===== src/rtl/lfsr_multi_poly_finder_if.sv =====
// Request/result bundle between the sweep decoder, the polynomial finder and
// the downstream position solver.
interface lfsr_multi_poly_finder_if #(
    parameter int WIDTH    = 17,
    parameter int TS_WIDTH = 24,
    parameter int ITER_W   = 17,
    parameter int IDX_W    = 4
);
    // Request: start is taken only in a cycle where ready=1.
    // Result: result_valid holds with all result fields stable until a cycle
    // with result_ack=1; ready returns the following cycle.
    logic                start;
    logic [TS_WIDTH-1:0] ts_first;
    logic [TS_WIDTH-1:0] ts_second;
    logic [WIDTH-1:0]    data_first;
    logic [WIDTH-1:0]    data_second;
    logic                ready;
    logic                result_valid;
    logic                result_ack;
    logic                result_found;
    logic [IDX_W-1:0]    result_index;
    logic [WIDTH-1:0]    polynomial;
    logic [ITER_W-1:0]   iteration_number;

    modport master (
        output start, ts_first, ts_second, data_first, data_second, result_ack,
        input  ready, result_valid, result_found, result_index, polynomial,
               iteration_number
    );

    modport slave (
        input  start, ts_first, ts_second, data_first, data_second, result_ack,
        output ready, result_valid, result_found, result_index, polynomial,
               iteration_number
    );
endinterface


===== src/rtl/lfsr_multi_poly_finder.sv =====
// Steps NUM_POLY Galois LFSRs from the first decoded word and reports which
// polynomial reaches the second word inside a timestamp-derived step window.
module lfsr_multi_poly_finder #(
    parameter int WIDTH       = 17,
    parameter int NUM_POLY    = 2,
    parameter logic [NUM_POLY*WIDTH-1:0] POLYS = {17'h17e04, 17'h1d258},
    parameter int TS_WIDTH    = 24,
    parameter int TS_SHIFT    = 4,
    parameter int ITER_APPROX = 3,
    parameter int ITER_W      = 17,
    parameter int MAX_ITER    = 8191,
    parameter int IDX_W       = 4
) (
    input  logic                          clk_96MHz,
    input  logic                          reset,
    lfsr_multi_poly_finder_if.slave       bus,
    output logic [1:0]                    dbg_state_o
);
    localparam int EST_W = TS_WIDTH + 2;

    typedef enum logic [1:0] {S_IDLE, S_ESTIMATE, S_SEARCH, S_DONE} state_e;

    state_e              state_q, state_d;
    logic [TS_WIDTH-1:0] ts_first_q, ts_first_d, ts_second_q, ts_second_d;
    logic [WIDTH-1:0]    data_first_q, data_first_d, data_second_q, data_second_d;
    logic [ITER_W-1:0]   win_lo_q, win_lo_d, win_hi_q, win_hi_d, k_q, k_d;
    logic [WIDTH-1:0]    lfsr_q [NUM_POLY];
    logic [WIDTH-1:0]    lfsr_d [NUM_POLY];
    logic                found_q, found_d;
    logic [IDX_W-1:0]    index_q, index_d;
    logic [WIDTH-1:0]    poly_q, poly_d;
    logic [ITER_W-1:0]   iter_q, iter_d;

    logic [TS_WIDTH-1:0] delta;
    logic [EST_W-1:0]    est, lo_wide, hi_wide, hi_clamp;
    logic                hit, in_win;
    logic [IDX_W-1:0]    hit_idx;
    logic [WIDTH-1:0]    hit_poly;

    function automatic logic [WIDTH-1:0] lfsr_step(input logic [WIDTH-1:0] v,
                                                    input logic [WIDTH-1:0] p);
        return v[0] ? ((v >> 1) ^ p) : (v >> 1);
    endfunction

    // Modular subtraction keeps the delta exact across timestamp wrap.
    always_comb begin
        delta    = ts_second_q - ts_first_q;
        est      = EST_W'(delta >> TS_SHIFT);
        lo_wide  = (est >= EST_W'(ITER_APPROX)) ? est - EST_W'(ITER_APPROX) : '0;
        hi_wide  = est + EST_W'(ITER_APPROX);
        hi_clamp = (hi_wide > EST_W'(MAX_ITER)) ? EST_W'(MAX_ITER) : hi_wide;
    end

    // Descending scan so the lowest matching index is the one left standing.
    always_comb begin
        hit      = 1'b0;
        hit_idx  = '0;
        hit_poly = '0;
        for (int i = NUM_POLY - 1; i >= 0; i--) begin
            if (lfsr_q[i] == data_second_q) begin
                hit      = 1'b1;
                hit_idx  = IDX_W'(i);
                hit_poly = POLYS[i*WIDTH +: WIDTH];
            end
        end
        in_win = (k_q >= win_lo_q) && (k_q <= win_hi_q);
    end

    always_comb begin
        state_d       = state_q;
        ts_first_d    = ts_first_q;
        ts_second_d   = ts_second_q;
        data_first_d  = data_first_q;
        data_second_d = data_second_q;
        win_lo_d      = win_lo_q;
        win_hi_d      = win_hi_q;
        k_d           = k_q;
        lfsr_d        = lfsr_q;
        found_d       = found_q;
        index_d       = index_q;
        poly_d        = poly_q;
        iter_d        = iter_q;

        case (state_q)
            S_IDLE: begin
                if (bus.start) begin
                    ts_first_d    = bus.ts_first;
                    ts_second_d   = bus.ts_second;
                    data_first_d  = bus.data_first;
                    data_second_d = bus.data_second;
                    state_d       = S_ESTIMATE;
                end
            end
            S_ESTIMATE: begin
                for (int i = 0; i < NUM_POLY; i++) lfsr_d[i] = data_first_q;
                k_d     = '0;
                state_d = S_SEARCH;
                // An empty window (lo=1, hi=0) makes SEARCH give up at k=0,
                // which keeps the abort path on the same latency as a k=0 hit.
                if (data_first_q == '0 || lo_wide > EST_W'(MAX_ITER)) begin
                    win_lo_d = ITER_W'(1);
                    win_hi_d = '0;
                end else begin
                    win_lo_d = ITER_W'(lo_wide);
                    win_hi_d = ITER_W'(hi_clamp);
                end
            end
            S_SEARCH: begin
                if (in_win && hit) begin
                    found_d = 1'b1;
                    index_d = hit_idx;
                    poly_d  = hit_poly;
                    iter_d  = k_q;
                    state_d = S_DONE;
                end else if (k_q == win_hi_q) begin
                    found_d = 1'b0;
                    index_d = '0;
                    poly_d  = '0;
                    iter_d  = k_q;
                    state_d = S_DONE;
                end else begin
                    for (int i = 0; i < NUM_POLY; i++)
                        lfsr_d[i] = lfsr_step(lfsr_q[i], POLYS[i*WIDTH +: WIDTH]);
                    k_d = k_q + ITER_W'(1);
                end
            end
            S_DONE: begin
                if (bus.result_ack) state_d = S_IDLE;
            end
            default: state_d = S_IDLE;
        endcase
    end

    always_ff @(posedge clk_96MHz) begin
        if (reset) begin
            state_q       <= S_IDLE;
            ts_first_q    <= '0;
            ts_second_q   <= '0;
            data_first_q  <= '0;
            data_second_q <= '0;
            win_lo_q      <= '0;
            win_hi_q      <= '0;
            k_q           <= '0;
            for (int i = 0; i < NUM_POLY; i++) lfsr_q[i] <= '0;
            found_q       <= 1'b0;
            index_q       <= '0;
            poly_q        <= '0;
            iter_q        <= '0;
        end else begin
            state_q       <= state_d;
            ts_first_q    <= ts_first_d;
            ts_second_q   <= ts_second_d;
            data_first_q  <= data_first_d;
            data_second_q <= data_second_d;
            win_lo_q      <= win_lo_d;
            win_hi_q      <= win_hi_d;
            k_q           <= k_d;
            for (int i = 0; i < NUM_POLY; i++) lfsr_q[i] <= lfsr_d[i];
            found_q       <= found_d;
            index_q       <= index_d;
            poly_q        <= poly_d;
            iter_q        <= iter_d;
        end
    end

    assign bus.ready            = (state_q == S_IDLE);
    assign bus.result_valid     = (state_q == S_DONE);
    assign bus.result_found     = found_q;
    assign bus.result_index     = index_q;
    assign bus.polynomial       = poly_q;
    assign bus.iteration_number = iter_q;
    assign dbg_state_o          = state_q;
endmodule

===== src/flat_wrapper.sv =====
// flat-port wrapper written by rule: the top's interface ports become plain ports
module lfsr_multi_poly_finder_flat 
#(
    parameter int WIDTH       = 17,
    parameter int NUM_POLY    = 2,
    parameter logic [NUM_POLY*WIDTH-1:0] POLYS = {17'h17e04, 17'h1d258},
    parameter int TS_WIDTH    = 24,
    parameter int TS_SHIFT    = 4,
    parameter int ITER_APPROX = 3,
    parameter int ITER_W      = 17,
    parameter int MAX_ITER    = 8191,
    parameter int IDX_W       = 4
)
  (clk_96MHz, reset, dbg_state_o, bus_start, bus_ts_first, bus_ts_second, bus_data_first, bus_data_second, bus_result_ack, bus_ready, bus_result_valid, bus_result_found, bus_result_index, bus_polynomial, bus_iteration_number);
  lfsr_multi_poly_finder_if #(.WIDTH(WIDTH), .TS_WIDTH(TS_WIDTH), .ITER_W(ITER_W), .IDX_W(IDX_W)) bus_i ();
  input  logic clk_96MHz;
  input  logic reset;
  output logic [1:0] dbg_state_o;
  input wire logic [$bits(bus_i.start)-1:0] bus_start;
  input wire logic [$bits(bus_i.ts_first)-1:0] bus_ts_first;
  input wire logic [$bits(bus_i.ts_second)-1:0] bus_ts_second;
  input wire logic [$bits(bus_i.data_first)-1:0] bus_data_first;
  input wire logic [$bits(bus_i.data_second)-1:0] bus_data_second;
  input wire logic [$bits(bus_i.result_ack)-1:0] bus_result_ack;
  output wire logic [$bits(bus_i.ready)-1:0] bus_ready;
  output wire logic [$bits(bus_i.result_valid)-1:0] bus_result_valid;
  output wire logic [$bits(bus_i.result_found)-1:0] bus_result_found;
  output wire logic [$bits(bus_i.result_index)-1:0] bus_result_index;
  output wire logic [$bits(bus_i.polynomial)-1:0] bus_polynomial;
  output wire logic [$bits(bus_i.iteration_number)-1:0] bus_iteration_number;
  assign bus_i.start = bus_start;
  assign bus_i.ts_first = bus_ts_first;
  assign bus_i.ts_second = bus_ts_second;
  assign bus_i.data_first = bus_data_first;
  assign bus_i.data_second = bus_data_second;
  assign bus_i.result_ack = bus_result_ack;
  assign bus_ready = bus_i.ready;
  assign bus_result_valid = bus_i.result_valid;
  assign bus_result_found = bus_i.result_found;
  assign bus_result_index = bus_i.result_index;
  assign bus_polynomial = bus_i.polynomial;
  assign bus_iteration_number = bus_i.iteration_number;
  lfsr_multi_poly_finder #(.WIDTH(WIDTH), .NUM_POLY(NUM_POLY), .POLYS(POLYS), .TS_WIDTH(TS_WIDTH), .TS_SHIFT(TS_SHIFT), .ITER_APPROX(ITER_APPROX), .ITER_W(ITER_W), .MAX_ITER(MAX_ITER), .IDX_W(IDX_W)) u_core (.clk_96MHz(clk_96MHz), .reset(reset), .bus(bus_i), .dbg_state_o(dbg_state_o));
endmodule

===== config.mk =====
export PLATFORM = ihp-sg13g2
export DESIGN_NAME = lfsr_multi_poly_finder_flat
export DESIGN_NICKNAME = d
export VERILOG_FILES = /design/src/rtl/lfsr_multi_poly_finder_if.sv /design/src/rtl/lfsr_multi_poly_finder.sv /design/src/flat_wrapper.sv
export SDC_FILE = /design/constraint.sdc
export NUM_CORES = 1
export LEC_CHECK = 0
export BUFFER_PORTS_ARGS = -buffer_cell sg13g2_buf_4
export CELL_PAD_IN_SITES_DETAIL_PLACEMENT = 0
export CELL_PAD_IN_SITES_GLOBAL_PLACEMENT = 1
export CORE_MARGIN = 20
export CORE_UTILIZATION = 42
export DETAILED_ROUTE_END_ITERATION = 6
export HOLD_SLACK_MARGIN = 0.15
export PLACE_DENSITY_LB_ADDON = 0.1
export SETUP_SLACK_MARGIN = 0.3
export SLEW_MARGIN = 10
export SYNTH_ARGS = -nofsm -noshare
export SYNTH_HDL_FRONTEND = slang
export SYNTH_SLANG_ARGS = --single-unit

===== constraint.sdc =====
create_clock -name clk_96MHz -period 2.15 [get_ports clk_96MHz]
set_input_delay 0.645 -clock clk_96MHz [delete_from_list [all_inputs] [get_ports clk_96MHz]]
set_output_delay 0.645 -clock clk_96MHz [all_outputs]
set_load 0.02 [all_outputs]

Word-level counts from Yosys, hierarchy flattened
Index checks and enable logic that the tools add are counted. Widths: inputs -> output; s select.

Add/sub/neg operators: 4. $lt $le $gt $ge: 5. Equal/unequal tests: 11. Mux-type cells: 31. Bitwise operators: 2. Reductions and logical operators: 11.

Operators by type and width (count): $mux 17 (13); $mux 34 (2); $pmux 34 s2 (1); $eq 17x17->1 (3); $pmux 17 s2 (1); $gt 26x13->1 const B (1); $mux 26 (1); $sub 24x24->24 (1); $add 20x2->21 const B (1); $gt 21x13->1 const B (1); $sub 20x2->21 const B (1); $ge 20x2->1 const B (1); $add 17x1->17 const B (1); $ge 17x17->1 (1); $le 17x17->1 (1); $logic_not 17->1 (1); $not 7->8 (2); $mux 2 (4); $mux 4 (2); $ne 2x2->1 const B (4); $pmux 2 s4 (1); $mux 1 (6); $reduce_and 3->1 (2); $eq 2x2->1 const B (2); other kinds (7) (10).

Flip-flop bits (word level): 208. Output and inout port bits: 43. Logic and storage cells: 78.

Logic depth before layout (Yosys ltp)
Gate-level depths: netlist of the first run.

Depth in word-level cells: 6. Mapped depth: 18.

Worst setup path before layout of the first run
OpenSTA, ideal clock, no wires.

Path kind: flip-flop to flip-flop. Start point: register u_core.ts_second_q[2]. End point: register u_core.win_hi_q[10]. Arrival: 2215 ps. Data required time: 2023 ps. Slack: -192 ps. Cell stages (with the launch flop): 16. Buffers on the path: 3. Cell sequence: dfrbpq_1 -> nand2b_1 -> a221oi_1 -> or3_1 -> buf_2 -> mux2_1 -> nor4_2 -> and4_1 -> nand2_2 -> nor4_2 -> and3_1 -> buf_8 -> nand2b_2 -> nand2_2 -> buf_8 -> o21ai_1.

Cells in the longest elaborated chain, start to end: 6.

RTL lines: start, declared (line lfsr_multi_poly_finder.sv:24) `logic [TS_WIDTH-1:0] ts_first_q, ts_first_d, ts_second_q, ts_second_d;`; start signal, assigned (line lfsr_multi_poly_finder.sv:152) `ts_second_q <= ts_second_d;`; $sub 24x24->24 * (line lfsr_multi_poly_finder.sv:47) `delta = ts_second_q - ts_first_q;`; $sub 20x2->21 / $ge 20x2->1 (equally long branches) (line lfsr_multi_poly_finder.sv:49) `lo_wide = (est >= EST_W'(ITER_APPROX)) ? est - EST_W'(ITER_APPROX) : '0;`; $mux 26 (line lfsr_multi_poly_finder.sv:49); $gt 26x13->1 (line lfsr_multi_poly_finder.sv:100) `if (data_first_q == '0 || lo_wide > EST_W'(MAX_ITER)) begin`; $logic_or 1x1->1 (line lfsr_multi_poly_finder.sv:100); $mux 17 * (line lfsr_multi_poly_finder.sv:100); end signal, assigned (line lfsr_multi_poly_finder.sv:156) `win_hi_q <= win_hi_d;`; end, declared (line lfsr_multi_poly_finder.sv:26) `logic [ITER_W-1:0] win_lo_q, win_lo_d, win_hi_q, win_hi_d, k_q, k_d;`.

Every way passes the cells marked *; elsewhere a longest branch is shown, timed or not. A chain may end at the register's enable or synchronous reset.

Worst setup path after layout of the first run
Start point: register u_core.ts_second_q[2]. End point: register u_core.win_lo_q[11].

Cells in the longest elaborated chain, start to end: 6.

RTL lines: $sub 24x24->24 * (line lfsr_multi_poly_finder.sv:47); $sub 20x2->21 / $ge 20x2->1 (equally long branches) (line lfsr_multi_poly_finder.sv:49); $mux 26 * (line lfsr_multi_poly_finder.sv:49); $gt 26x13->1 (line lfsr_multi_poly_finder.sv:100); $logic_or 1x1->1 (line lfsr_multi_poly_finder.sv:100); $mux 17 * (line lfsr_multi_poly_finder.sv:100); end signal, assigned (line lfsr_multi_poly_finder.sv:155) `win_lo_q <= win_lo_d;`; end, declared (line lfsr_multi_poly_finder.sv:26).

Marks and branches as above.

==> impl_results.md, run 1 <==
- Critical Path Slowest Stage Cell: dfrbpq_2
- Most frequent cell after synthesis: nand2_1
- Synth Warn #: 1
- Total grt overflow: 0
- Clk slew on worst S/H paths: approximately 30 ps
- Endpoints failing setup: 23
- Residual DRC count: 0
- Antenna diodes: 0
- # rows: 58
- IO buf count: 120
- Period utilization: 104%
- Unrepaired setup endpoints after global routing: yes
- Hold WS: around 270 ps
- First-pass GRT wire length: 72,800 µm
- TritonCTS clock tree: built
- Inserted Clock Buffers: just under 50
- H-tree levels: 5
- Clock Skew: between 20 and 30 ps
- Die height: between 200 and 300 µm
- Placement-stage cell area: ~0.025 mm²
- Final wirelength: 46,300 µm
- Clock buffer depth: 3
- I/O pin total: roughly 130
- Mapped cell area: ~0.021 mm²
- FF+latch count, synth: 181
- Tot Pwr: between 10 and 15 mW
- Die Width: between 200 and 300 µm
- CP Launch Type: register
- Register area share after synthesis: a little over two fifths
- Crit-path cells: nor2b_2 -> a221oi_1 -> buf_2 -> or3_1 -> buf_2 -> buf_8 -> a21o_1 -> o21ai_1 -> xor2_1 -> nand2_2 -> nor4_2 -> and3_1 -> nand2b_2 -> nand3_1 -> buf_8 -> o21ai_1
- Total vias in the final route: around 11,000
- Final Cell Area: between 0.02 and 0.03 mm²
- Total core area: around 0.049 mm²
- Vias in the first global route: 11,500
- All-Layer GR Usage: between 8 and 9%
- Final hold vios: 0
- Root Driver: buf_8
- Fin util: 57.8%
- Initial antenna violation count: 0
- Max rail drop VDD: 16.1 mV
- Die area: around 0.069 mm²
- PD cells: around 380 mW/mm²
- Placed insts: 1,893
- Synthesis-to-finish area growth: 35.2%
- Post-Layout Cell Count: a little over 2,000
- Crit. End Element: register
- Unique masters post-synth: 38
- Fillers: 2,696
- Slew Limit Fails: 0
- Drt first-iter violations: between 400 and 500
- Final net count: 2,099
- Largest net degree at the start of global routing: 17
- Post-route minimum period: roughly 2200 ps
- Failing checks: max-fanout violations, negative setup slack
- Outcome: complete, but fails checks
- Lkg Pwr: about 1500 nW
- Max Freq: 445 MHz
- Syn_area_per_cell: roughly 14 µm²
- Synth Flop Type: dfrbpq_1
- Max Cap Viol: 0
- CP max FO: 8
- Post-synth top cells: nand2_1, dfrbpq_1, a21oi_1, buf_1, nor2_1
- Well tap count: 0
- Starting density of the core: a little over two fifths
- Relative slew slack: about nine tenths
- Dominant cell type by area after synthesis: dfrbpq_1
- Fraction of layout cells with a size suffix above 1: about a fifth
- Synth top area share: 42.4%
- Worst skew pair latency: about 390 ps
- Critical Path AT: between 2000 and 2500 ps
- Max-fanout violation count: 1
- Pre-CTS setup slack: -187 ps
- CP peak stage delay: 190 ps
- Avg Vias per Cell: 5.46
- WS Path Type: reg2reg
- Hold Crit Class: reg2reg
- Crit path required time: around 2400 ps
- Slew @ Worst Pin: slightly below 300 ps
- Setup ws final: -96.2 ps
- DP HPWL: 37,000 µm
- GP Congestion: roughly 0.52
- Synth Instances: between 1,000 and 1,500
- Drt pass-1 iters: 5
- Post-Route Setup TNS: -1350 ps
- CP bufs+invs: 4
- Synth top area cells: dfrbpq_1, nand2_1, a21oi_1
- Antenna viol nets, final: 0
- Wirelength per Cell: around 23 µm
- Clock Sinks: 181
- Family with the most delay on the worst path: simple AND/OR/NAND/NOR gates
per-layer routing:
layer | routed length, µm | global-route usage [%]
Metal4 | 1170 | 0.138
Metal3 | 20600 | 14.3
Metal2 | 24500 | 21.4
Metal5 | 18 | 0
layout make-up:
| class | instances | area, µm² | share of cell area (%) |
|---|---|---|---|
| multi-input cells | 1113 | 11200 | 39.8 |
| flip-flops and latches | 181 | 8890 | 31.5 |
| repair buffers | 445 | 4990 | 17.7 |
| clock buffers | 49 | 1500 | 5.33 |
| tie cells | 189 | 1370 | 4.86 |
| inverters | 34 | 189 | 0.668 |
| clock inverters | 11 | 59.9 | 0.212 |
registers in the layout, summed over array words and instances (netlist names):
| signal | cells |
|---|---|
| u_core.data_second_q | 17 |
| u_core.dbg_state_o | 2 |
| u_core.win_hi_q | 13 |
| u_core.lfsr_q | 34 |
| u_core.bus.polynomial | 3 |
| u_core.win_lo_q | 13 |
| u_core.data_first_q | 17 |
| u_core.ts_first_q | 24 |
| u_core.k_q | 17 |
| u_core.ts_second_q | 24 |
| u_core.bus.iteration_number | 17 |
cell families (layout without fill, tap and decap cells):
| logic type | after synthesis | count (layout) | share of synthesized area, % |
|---|---|---|---|
| mux | 23 | 23 | 2.00 |
| xor+xnor | 112 | 112 | 7.78 |
| flops | 181 | 181 | 42.4 |
| other cells | 2 | 189 | 0.0695 |
| buf+inv | 158 | 539 | 6.04 |
| simple gates | 696 | 696 | 28.5 |
| compound gates | 282 | 282 | 13.1 |
placed cells by master, fill, tap and decap left out, types with 14 or more instances in the layout:
cell type and instances:
nand2_1 251, buf_1 241, tiehi 181, dfrbpq_1 167, a21oi_1 131, buf_4 127, nor2_1 85, o21ai_1 83
xnor2_1 81, buf_8 51, buf_2 47, inv_1 43, nor2b_1 43, nand2b_1 39, and2_1 36, nand3_1 36
nand2_2 32, xor2_1 31, nor3_1 28, buf_16 28, nand4_1 24, a21oi_2 23, mux2_1 23, a221oi_1 22
nor3_2 22, and3_1 15, dfrbpq_2 14
path summary, 6_finish.rpt:
check        depth (start not counted)  slack, ps                                           end                                          from
max                                 16       -100              u_core.win_lo_q[11]$_SDFFE_PP0P_            u_core.ts_second_q[2]$_SDFFE_PP0P_
min                                  1        270  u_core.bus.iteration_number[15]$_SDFFE_PP0P_  u_core.bus.iteration_number[15]$_SDFFE_PP0P_
max reg2reg                         16       -100              u_core.win_lo_q[11]$_SDFFE_PP0P_            u_core.ts_second_q[2]$_SDFFE_PP0P_
min reg2reg                          1        270  u_core.bus.iteration_number[15]$_SDFFE_PP0P_  u_core.bus.iteration_number[15]$_SDFFE_PP0P_
power breakdown:
part	internal, mW	switching [mW]
Sequential	4.80	0.128
Combinational	1.16	1.23
Clock	2.23	1.15
timing repair:
item,in CTS,in global routing
setup buffers,39,30
pin swaps,54,57
gates resized for setup,101,83
setup endpoints to repair,96,99
gates cloned,0,0
hold buffers,0,0
Power figures use the tool's default switching activity.
==> inputs of run 2 (changes only) <==
CELL_PAD_IN_SITES_DETAIL_PLACEMENT = 1   (was 0)
CELL_PAD_IN_SITES_GLOBAL_PLACEMENT = 2   (was 1)
CORE_UTILIZATION = 35   (was 42)
RECOVER_POWER = 25   (was unset)
==> run 2 against run 1 <==
Against the previous run: the flow still finishes with violations (max-fanout violations, negative setup slack); design area up 0.89%; final cell count up 1.9%; routed wire length up 13%; clock skew up 3.8 ps; critical path type unchanged; first-iteration DRC count down 10%; combinational power up 5%; largest power group unchanged.
==> impl_results.md, run 2 (synthesis gave the netlist of run 1 again) <==
- Outcome: complete, but fails checks
- Failing checks: max-fanout violations, negative setup slack
- Setup ws final: -93.6 ps
- CP peak stage delay: 190 ps
- Max Freq: about 450 MHz
- Metal2 wire length: ~29,000 µm
- Final net count: approximately 2,100
- Largest register FFs: 34
- Slew @ Worst Pin: about 330 ps
- Well tap count: 0
- Placement-stage cell area: ~0.025 mm²
- Drt pass-1 iters: 4
- Post-Route Setup TNS: -1760 ps
- Total grt overflow: 0
- GP Congestion: around 0.52
- Final Cell Area: roughly 0.028 mm²
- I/O pin total: 129
- All-Layer GR Usage: under 10%
- Metal3 WL post-DR: 22,800 µm
- IO buf count: 120
- Largest net degree at the start of global routing: 17
- Critical Path Sink: u_core.win_lo_q[8]$_SDFFE_PP0P_
- H-tree levels: 5
- Top Layer Used: Metal5
- Routed wl Metal4: approximately 700 µm
- Clock buffer depth: 3
- CP Launch Type: register
- Commonest non-fill, non-tap cell in the layout: buf_1
- Period utilization: 104%
- Hold Crit Class: reg2reg
- Antenna viol nets, final: 0
- Die Width: between 200 and 300 µm
- Capturing point of the worst reg2reg path: u_core.win_lo_q[8]$_SDFFE_PP0P_
- Synthesis-to-finish area growth: 36.4%
- Max Cap Viol: 0
- Die height: ~280 µm
- Most flop-heavy register: u_core.lfsr_q
- Clk slew on worst S/H paths: ~30 ps
- Initial antenna violation count: 0
- Antenna diodes: 0
- Crit-path cells: buf_1 -> nor2b_2 -> nor4_2 -> buf_2 -> buf_1 -> nor4_1 -> buf_1 -> mux2_1 -> a21o_1 -> and4_1 -> nand2_2 -> nor4_2 -> and3_1 -> nand2b_2 -> nand3_1 -> buf_4 -> o21ai_1
- Relative slew slack: between 80% and 90%
- Worst skew pair latency: around 400 ps
- Slew Limit Fails: 0
- Die area: slightly above 0.08 mm²
- Drt first-iter violations: around 440
- Cell mode on critical path: buf_1
- Avg Vias per Cell: around 5.5
- Total vias in the final route: between 10,000 and 15,000
- Clock Skew: roughly 32 ps
- Largest registers: u_core.lfsr_q: 34 flops, u_core.ts_first_q: 24 flops, u_core.ts_second_q: 24 flops
- Max rail drop VDD: 6.87 mV
- Unrepaired setup endpoints after global routing: yes
- CP Launch Point: u_core.ts_first_q[3]$_SDFFE_PP0P_
- Tot Pwr: approximately 11 mW
- DP HPWL: 42,000 µm
- Crit path required time: 2390 ps
- Final wirelength: around 52,000 µm
- Fraction of layout cells with a size suffix above 1: about 18%
- Most frequent cells in the layout: buf_1, nand2_1, tiehi
- # rows: 63
- Endpoints failing setup: 25
- Cts hold-fix bufs: 0
- Inserted Clock Buffers: 49
- CP max FO: 8
- Residual DRC count: 0
- Critical Path AT: 2480 ps
- Total core area: about 0.058 mm²
- Root Driver: buf_8
- Family with the most delay on the worst path: simple AND/OR/NAND/NOR gates
- Starting density of the core: between 30% and 40%
- WS Path Type: reg2reg
- TritonCTS clock tree: built
- Lkg Pwr: approximately 1800 nW
- Crit. path cell count: 17
- Final hold vios: 0
- Crit. End Element: register
- Flop2flop setup slack: -90 ps
- PD cells: about 380 mW/mm²
- CP bufs+invs: 5
- Critical Path Slowest Stage Cell: dfrbpq_2
- Post-route minimum period: around 2200 ps
- Worst r2r path cells: 17
- Vias in the first global route: around 12,000
- Wirelength per Cell: ~25 µm
- RR Startpoint: u_core.ts_first_q[3]$_SDFFE_PP0P_
- First-pass GRT wire length: around 80,000 µm
- Clock Sinks: around 180
- Max-fanout violation count: 1
==> run 2: worst min path at each step <==
stage | cells after the start | slack, ps | end | startpoint
final | 1 | 270 | u_core.bus.iteration_number[16]$_SDFFE_PP0P_ | u_core.bus.iteration_number[16]$_SDFFE_PP0P_
after global routing | 1 | 290 | u_core.bus.iteration_number[13]$_SDFFE_PP0P_ | u_core.bus.iteration_number[13]$_SDFFE_PP0P_
after CTS | 1 | 280 | u_core.bus.iteration_number[13]$_SDFFE_PP0P_ | u_core.bus.iteration_number[13]$_SDFFE_PP0P_
after detailed placement | 1 | 270 | u_core.bus.iteration_number[13]$_SDFFE_PP0P_ | u_core.bus.iteration_number[13]$_SDFFE_PP0P_
after global placement | 1 | 270 | u_core.bus.iteration_number[14]$_SDFFE_PP0P_ | u_core.bus.iteration_number[14]$_SDFFE_PP0P_
after floorplan | 2 | 260 | u_core.win_hi_q[5]$_SDFFE_PP0P_ | u_core.win_hi_q[5]$_SDFFE_PP0P_
==> run 2: repair_timing <==
item	CTS	global route
setup buffers	42	22
pin swaps	61	66
cloned	0	0
resized for setup	117	73
endpoints found under the setup margin	97	99
==> run 2: final cells by class <==
type / instances / area, µm²
flip-flops and latches: 181 / 8890
tie cells: 189 / 1370
clock inverters: 11 / 59.9
repair buffers: 483 / 5250
fillers: 4177 / 29600
inverters: 34 / 187
multi-input cells: 1113 / 11200
clock buffers: 49 / 1500
==> run 2: where the power goes <==
group / switching (mW) / internal, mW
Combinational: 1.31 / 1.19
Clock: 1.14 / 2.23
Sequential: 0.126 / 4.80
Total: 2.58 / 8.22
==> run 2: per-layer routing <==
layer   track usage, %  up-vias
Metal4          0.0426        2
Metal3            13.5      135
Metal1               -     6027
Metal5               0        -
Metal2            20.6     5127
==> run 2: through the flow <==
step / util, % / std cells / hold WS [ps] / setup WS (ps)
CTS: 48.2 / 2038 / 283 / -95.8
floorplan: - / 1641 / 262 / -101
global route: 49.1 / 2060 / 290 / -353
finish: 49.1 / 2060 / 271 / -93.6
detailed placement: 43.6 / 1936 / 269 / -168
global placement: 43.6 / 1936 / 267 / -123
==> inputs of run 3 (changes only) <==
ABC_CLOCK_PERIOD_IN_PS = 2150   (was unset)
GPL_TIMING_DRIVEN = 0   (was unset)
SETUP_SLACK_MARGIN = 0.5   (was 0.3)
==> run 3 against run 2 <==
Against the previous run: the flow still finishes with violations (max-fanout violations, negative setup slack); hold slack better by 0.57 ps; worst setup slack worse by 230 ps; count of clock-buffer cells in the layout stayed put; critical path depth is 2 higher; register-to-register slack worse by 230 ps; first-iteration DRC count is 19% higher; flip-flop and latch count stayed put; clock skew is 23 ps lower; clock power hardly changed; critical path type unchanged; largest power group unchanged.
==> impl_results.md, run 3 (synthesis gave the netlist of run 1 again) <==
- Outcome: complete, but fails checks
- Failing checks: max-fanout violations, negative setup slack
- Cts hold-fix bufs: 0
- Worst skew pair latency: 380 ps
- Hold Crit Class: reg2reg
- Fraction of layout cells with a size suffix above 1: 19.4%
- H-tree levels: 5
- Post-Route Setup TNS: -15,180 ps
- First-pass GRT wire length: 85,700 µm
- CP peak stage delay: approximately 230 ps
- Critical Path Slowest Stage Cell: o21ai_1
- CP Launch Point: u_core.ts_second_q[5]$_SDFFE_PP0P_
- Inserted Clock Buffers: between 40 and 50
- Max Cap Viol: 0
- Capturing point of the worst reg2reg path: u_core.win_lo_q[5]$_SDFFE_PP0P_
- Initial antenna violation count: 0
- Root Driver: buf_8
- Relative slew slack: between 80% and 90%
- Worst Hold Depth: 1
- Critical Path AT: roughly 2700 ps
- Die height: 284 µm
- Post-route minimum period: between 2000 and 2500 ps
- Clock Sinks: 181
- Pre-CTS setup slack: -911 ps
- Clock buffer depth: 3
- Antenna diodes: 0
- Max rail drop VDD: between 15 and 20 mV
- Max Freq: 404 MHz
- Crit path required time: about 2400 ps
- Clk slew on worst S/H paths: 30 ps
- I/O pin total: ~130
- GP Congestion: roughly 0.51
- Setup ws final: -327 ps
- TritonCTS clock tree: built
- Largest register FFs: 34
- Crit-path cells: buf_8 -> nor2b_2 -> buf_8 -> buf_16 -> o21ai_1 -> o21ai_1 -> o21ai_1 -> buf_2 -> xor2_1 -> and4_1 -> nand2_2 -> nor4_2 -> and3_1 -> buf_8 -> nand2b_2 -> nand3_1 -> buf_4 -> buf_16 -> o21ai_1
- Avg Vias per Cell: ~5.6
- Well tap count: 0
- Antenna viol nets, final: 0
- Die Width: approximately 280 µm
- DP HPWL: around 44,000 µm
- Starting density of the core: a little over a third
- Most flop-heavy register: u_core.lfsr_q
- Wirelength per Cell: 28.4 µm
- Final wirelength: 57,600 µm
- CP max FO: 8
- Residual DRC count: 0
- Worst r2r path cells: 19
- CP Launch Type: register
- All-Layer GR Usage: a little under a tenth
- Hold Startpoint: u_core.bus.iteration_number[16]$_SDFFE_PP0P_
- Lkg Pwr: between 1500 and 2000 nW
- Flop2flop setup slack: -330 ps
- Total grt overflow: 0
- Commonest non-fill, non-tap cell in the layout: nand2_1
- Total core area: between 0.05 and 0.06 mm²
- Clock Skew: 8.94 ps
- Max-fanout violation count: 1
- Largest registers: u_core.lfsr_q: 34 flops, u_core.ts_first_q: 24 flops, u_core.ts_second_q: 24 flops
- Slew Limit Fails: 0
- Drt first-iter violations: 527
- Drt pass-1 iters: 4
- Hold EP: u_core.bus.iteration_number[16]$_SDFFE_PP0P_
- Fillers: 4,021
- Cell mode on critical path: o21ai_1
- Largest net degree at the start of global routing: 17
- Total vias in the final route: 11,400
- RR Startpoint: u_core.ts_second_q[5]$_SDFFE_PP0P_
- Die area: between 0.08 and 0.09 mm²
- Vias in the first global route: ~12,000
- Most frequent cells in the layout: nand2_1, buf_1, tiehi
- Final hold vios: 0
- WS Path Type: reg2reg
- Synthesis-to-finish area growth: 39.2%
- Crit. End Element: register
- Endpoints failing setup: between 90 and 100
- IO buf count: about 120
- Unrepaired setup endpoints after global routing: yes
- Slew @ Worst Pin: around 350 ps
- PD cells: 378 mW/mm²
- # rows: between 60 and 70
- Final net count: approximately 2,100
- Period utilization: 115%
run 3: changes by cell type in the layout (fill, tap and decap cells not counted), sizes merged:
cell  delta
buf     -35
run 3: how the worst max path moves through the flow:
stage | cells past startpoint | to
detailed placement | 17 | u_core.win_hi_q[5]$_SDFFE_PP0P_
global placement | 14 | u_core.win_hi_q[6]$_SDFFE_PP0P_
global route | 20 | u_core.win_hi_q[5]$_SDFFE_PP0P_
finish | 19 | u_core.win_lo_q[5]$_SDFFE_PP0P_
floorplan | 15 | u_core.win_hi_q[12]$_SDFFE_PP0P_
CTS | 16 | u_core.win_lo_q[7]$_SDFFE_PP0P_
run 3: repair_timing:
item | in CTS | in global routing
setup buffers | 90 | 45
gates cloned | 0 | 0
pin swaps | 97 | 54
endpoints found under the setup margin | 169 | 103
gates resized for setup | 195 | 53
endpoints found under the hold margin | 0 | 0
run 3: area by class of cell:
| class | count | area [µm²] | area share (%) |
|---|---|---|---|
| Tie cell | 189 | 1370 | 4.72 |
| Clock inverter | 11 | 59.9 | 0.206 |
| Buffer | 124 | 1510 | 5.20 |
| Sequential cell | 181 | 8870 | 30.5 |
| Timing Repair Buffer | 324 | 4270 | 14.7 |
| Inverter | 34 | 187 | 0.643 |
| Multi-Input combinational cell | 1113 | 11300 | 38.9 |
| Clock buffer | 49 | 1500 | 5.17 |
run 3: power breakdown:
part	internal (mW)	switching, mW	total, mW
logic	1.29	1.41	2.70
clock network	2.23	1.16	3.39
registers	4.79	0.106	4.90
total	8.31	2.68	11.0
run 3: per-layer routing:
metal / vias up / GRT usage (%) / routed length (µm)
Metal5: - / 0 / 0
Metal4: 0 / 0.453 / 1580
Metal3: 189 / 14.2 / 24300
Metal2: 5261 / 23.0 / 31800
Metal1: 5972 / - / -
run 3: critical path: cells and delay by family (launching register included):
kind	cells	cell delay [ps]
buffers and inverters	7	610
AO/OA/AOI/OAI	4	530
XOR/XNOR	1	140
AND/OR/NAND/NOR	7	890
flip-flops	1	180
run 3: through the flow:
| stage | util, % | hold WS (ps) | total power, mW | cells | cell area (µm²) |
|---|---|---|---|---|---|
| 2_1_floorplan | - | 262 | 6.35 | 1641 | 22600 |
| 3_3_place_gp | 41.9 | 266 | 6.93 | 1760 | 24400 |
| 3_5_place_dp | 42.8 | 270 | 7.03 | 1830 | 24900 |
| 4_1_cts | 49.0 | 283 | 10.8 | 1980 | 28400 |
| 5_1_grt | 50.1 | 280 | 11.4 | 2025 | 29100 |
| 6_report | 50.1 | 272 | 11.0 | 2025 | 29100 |
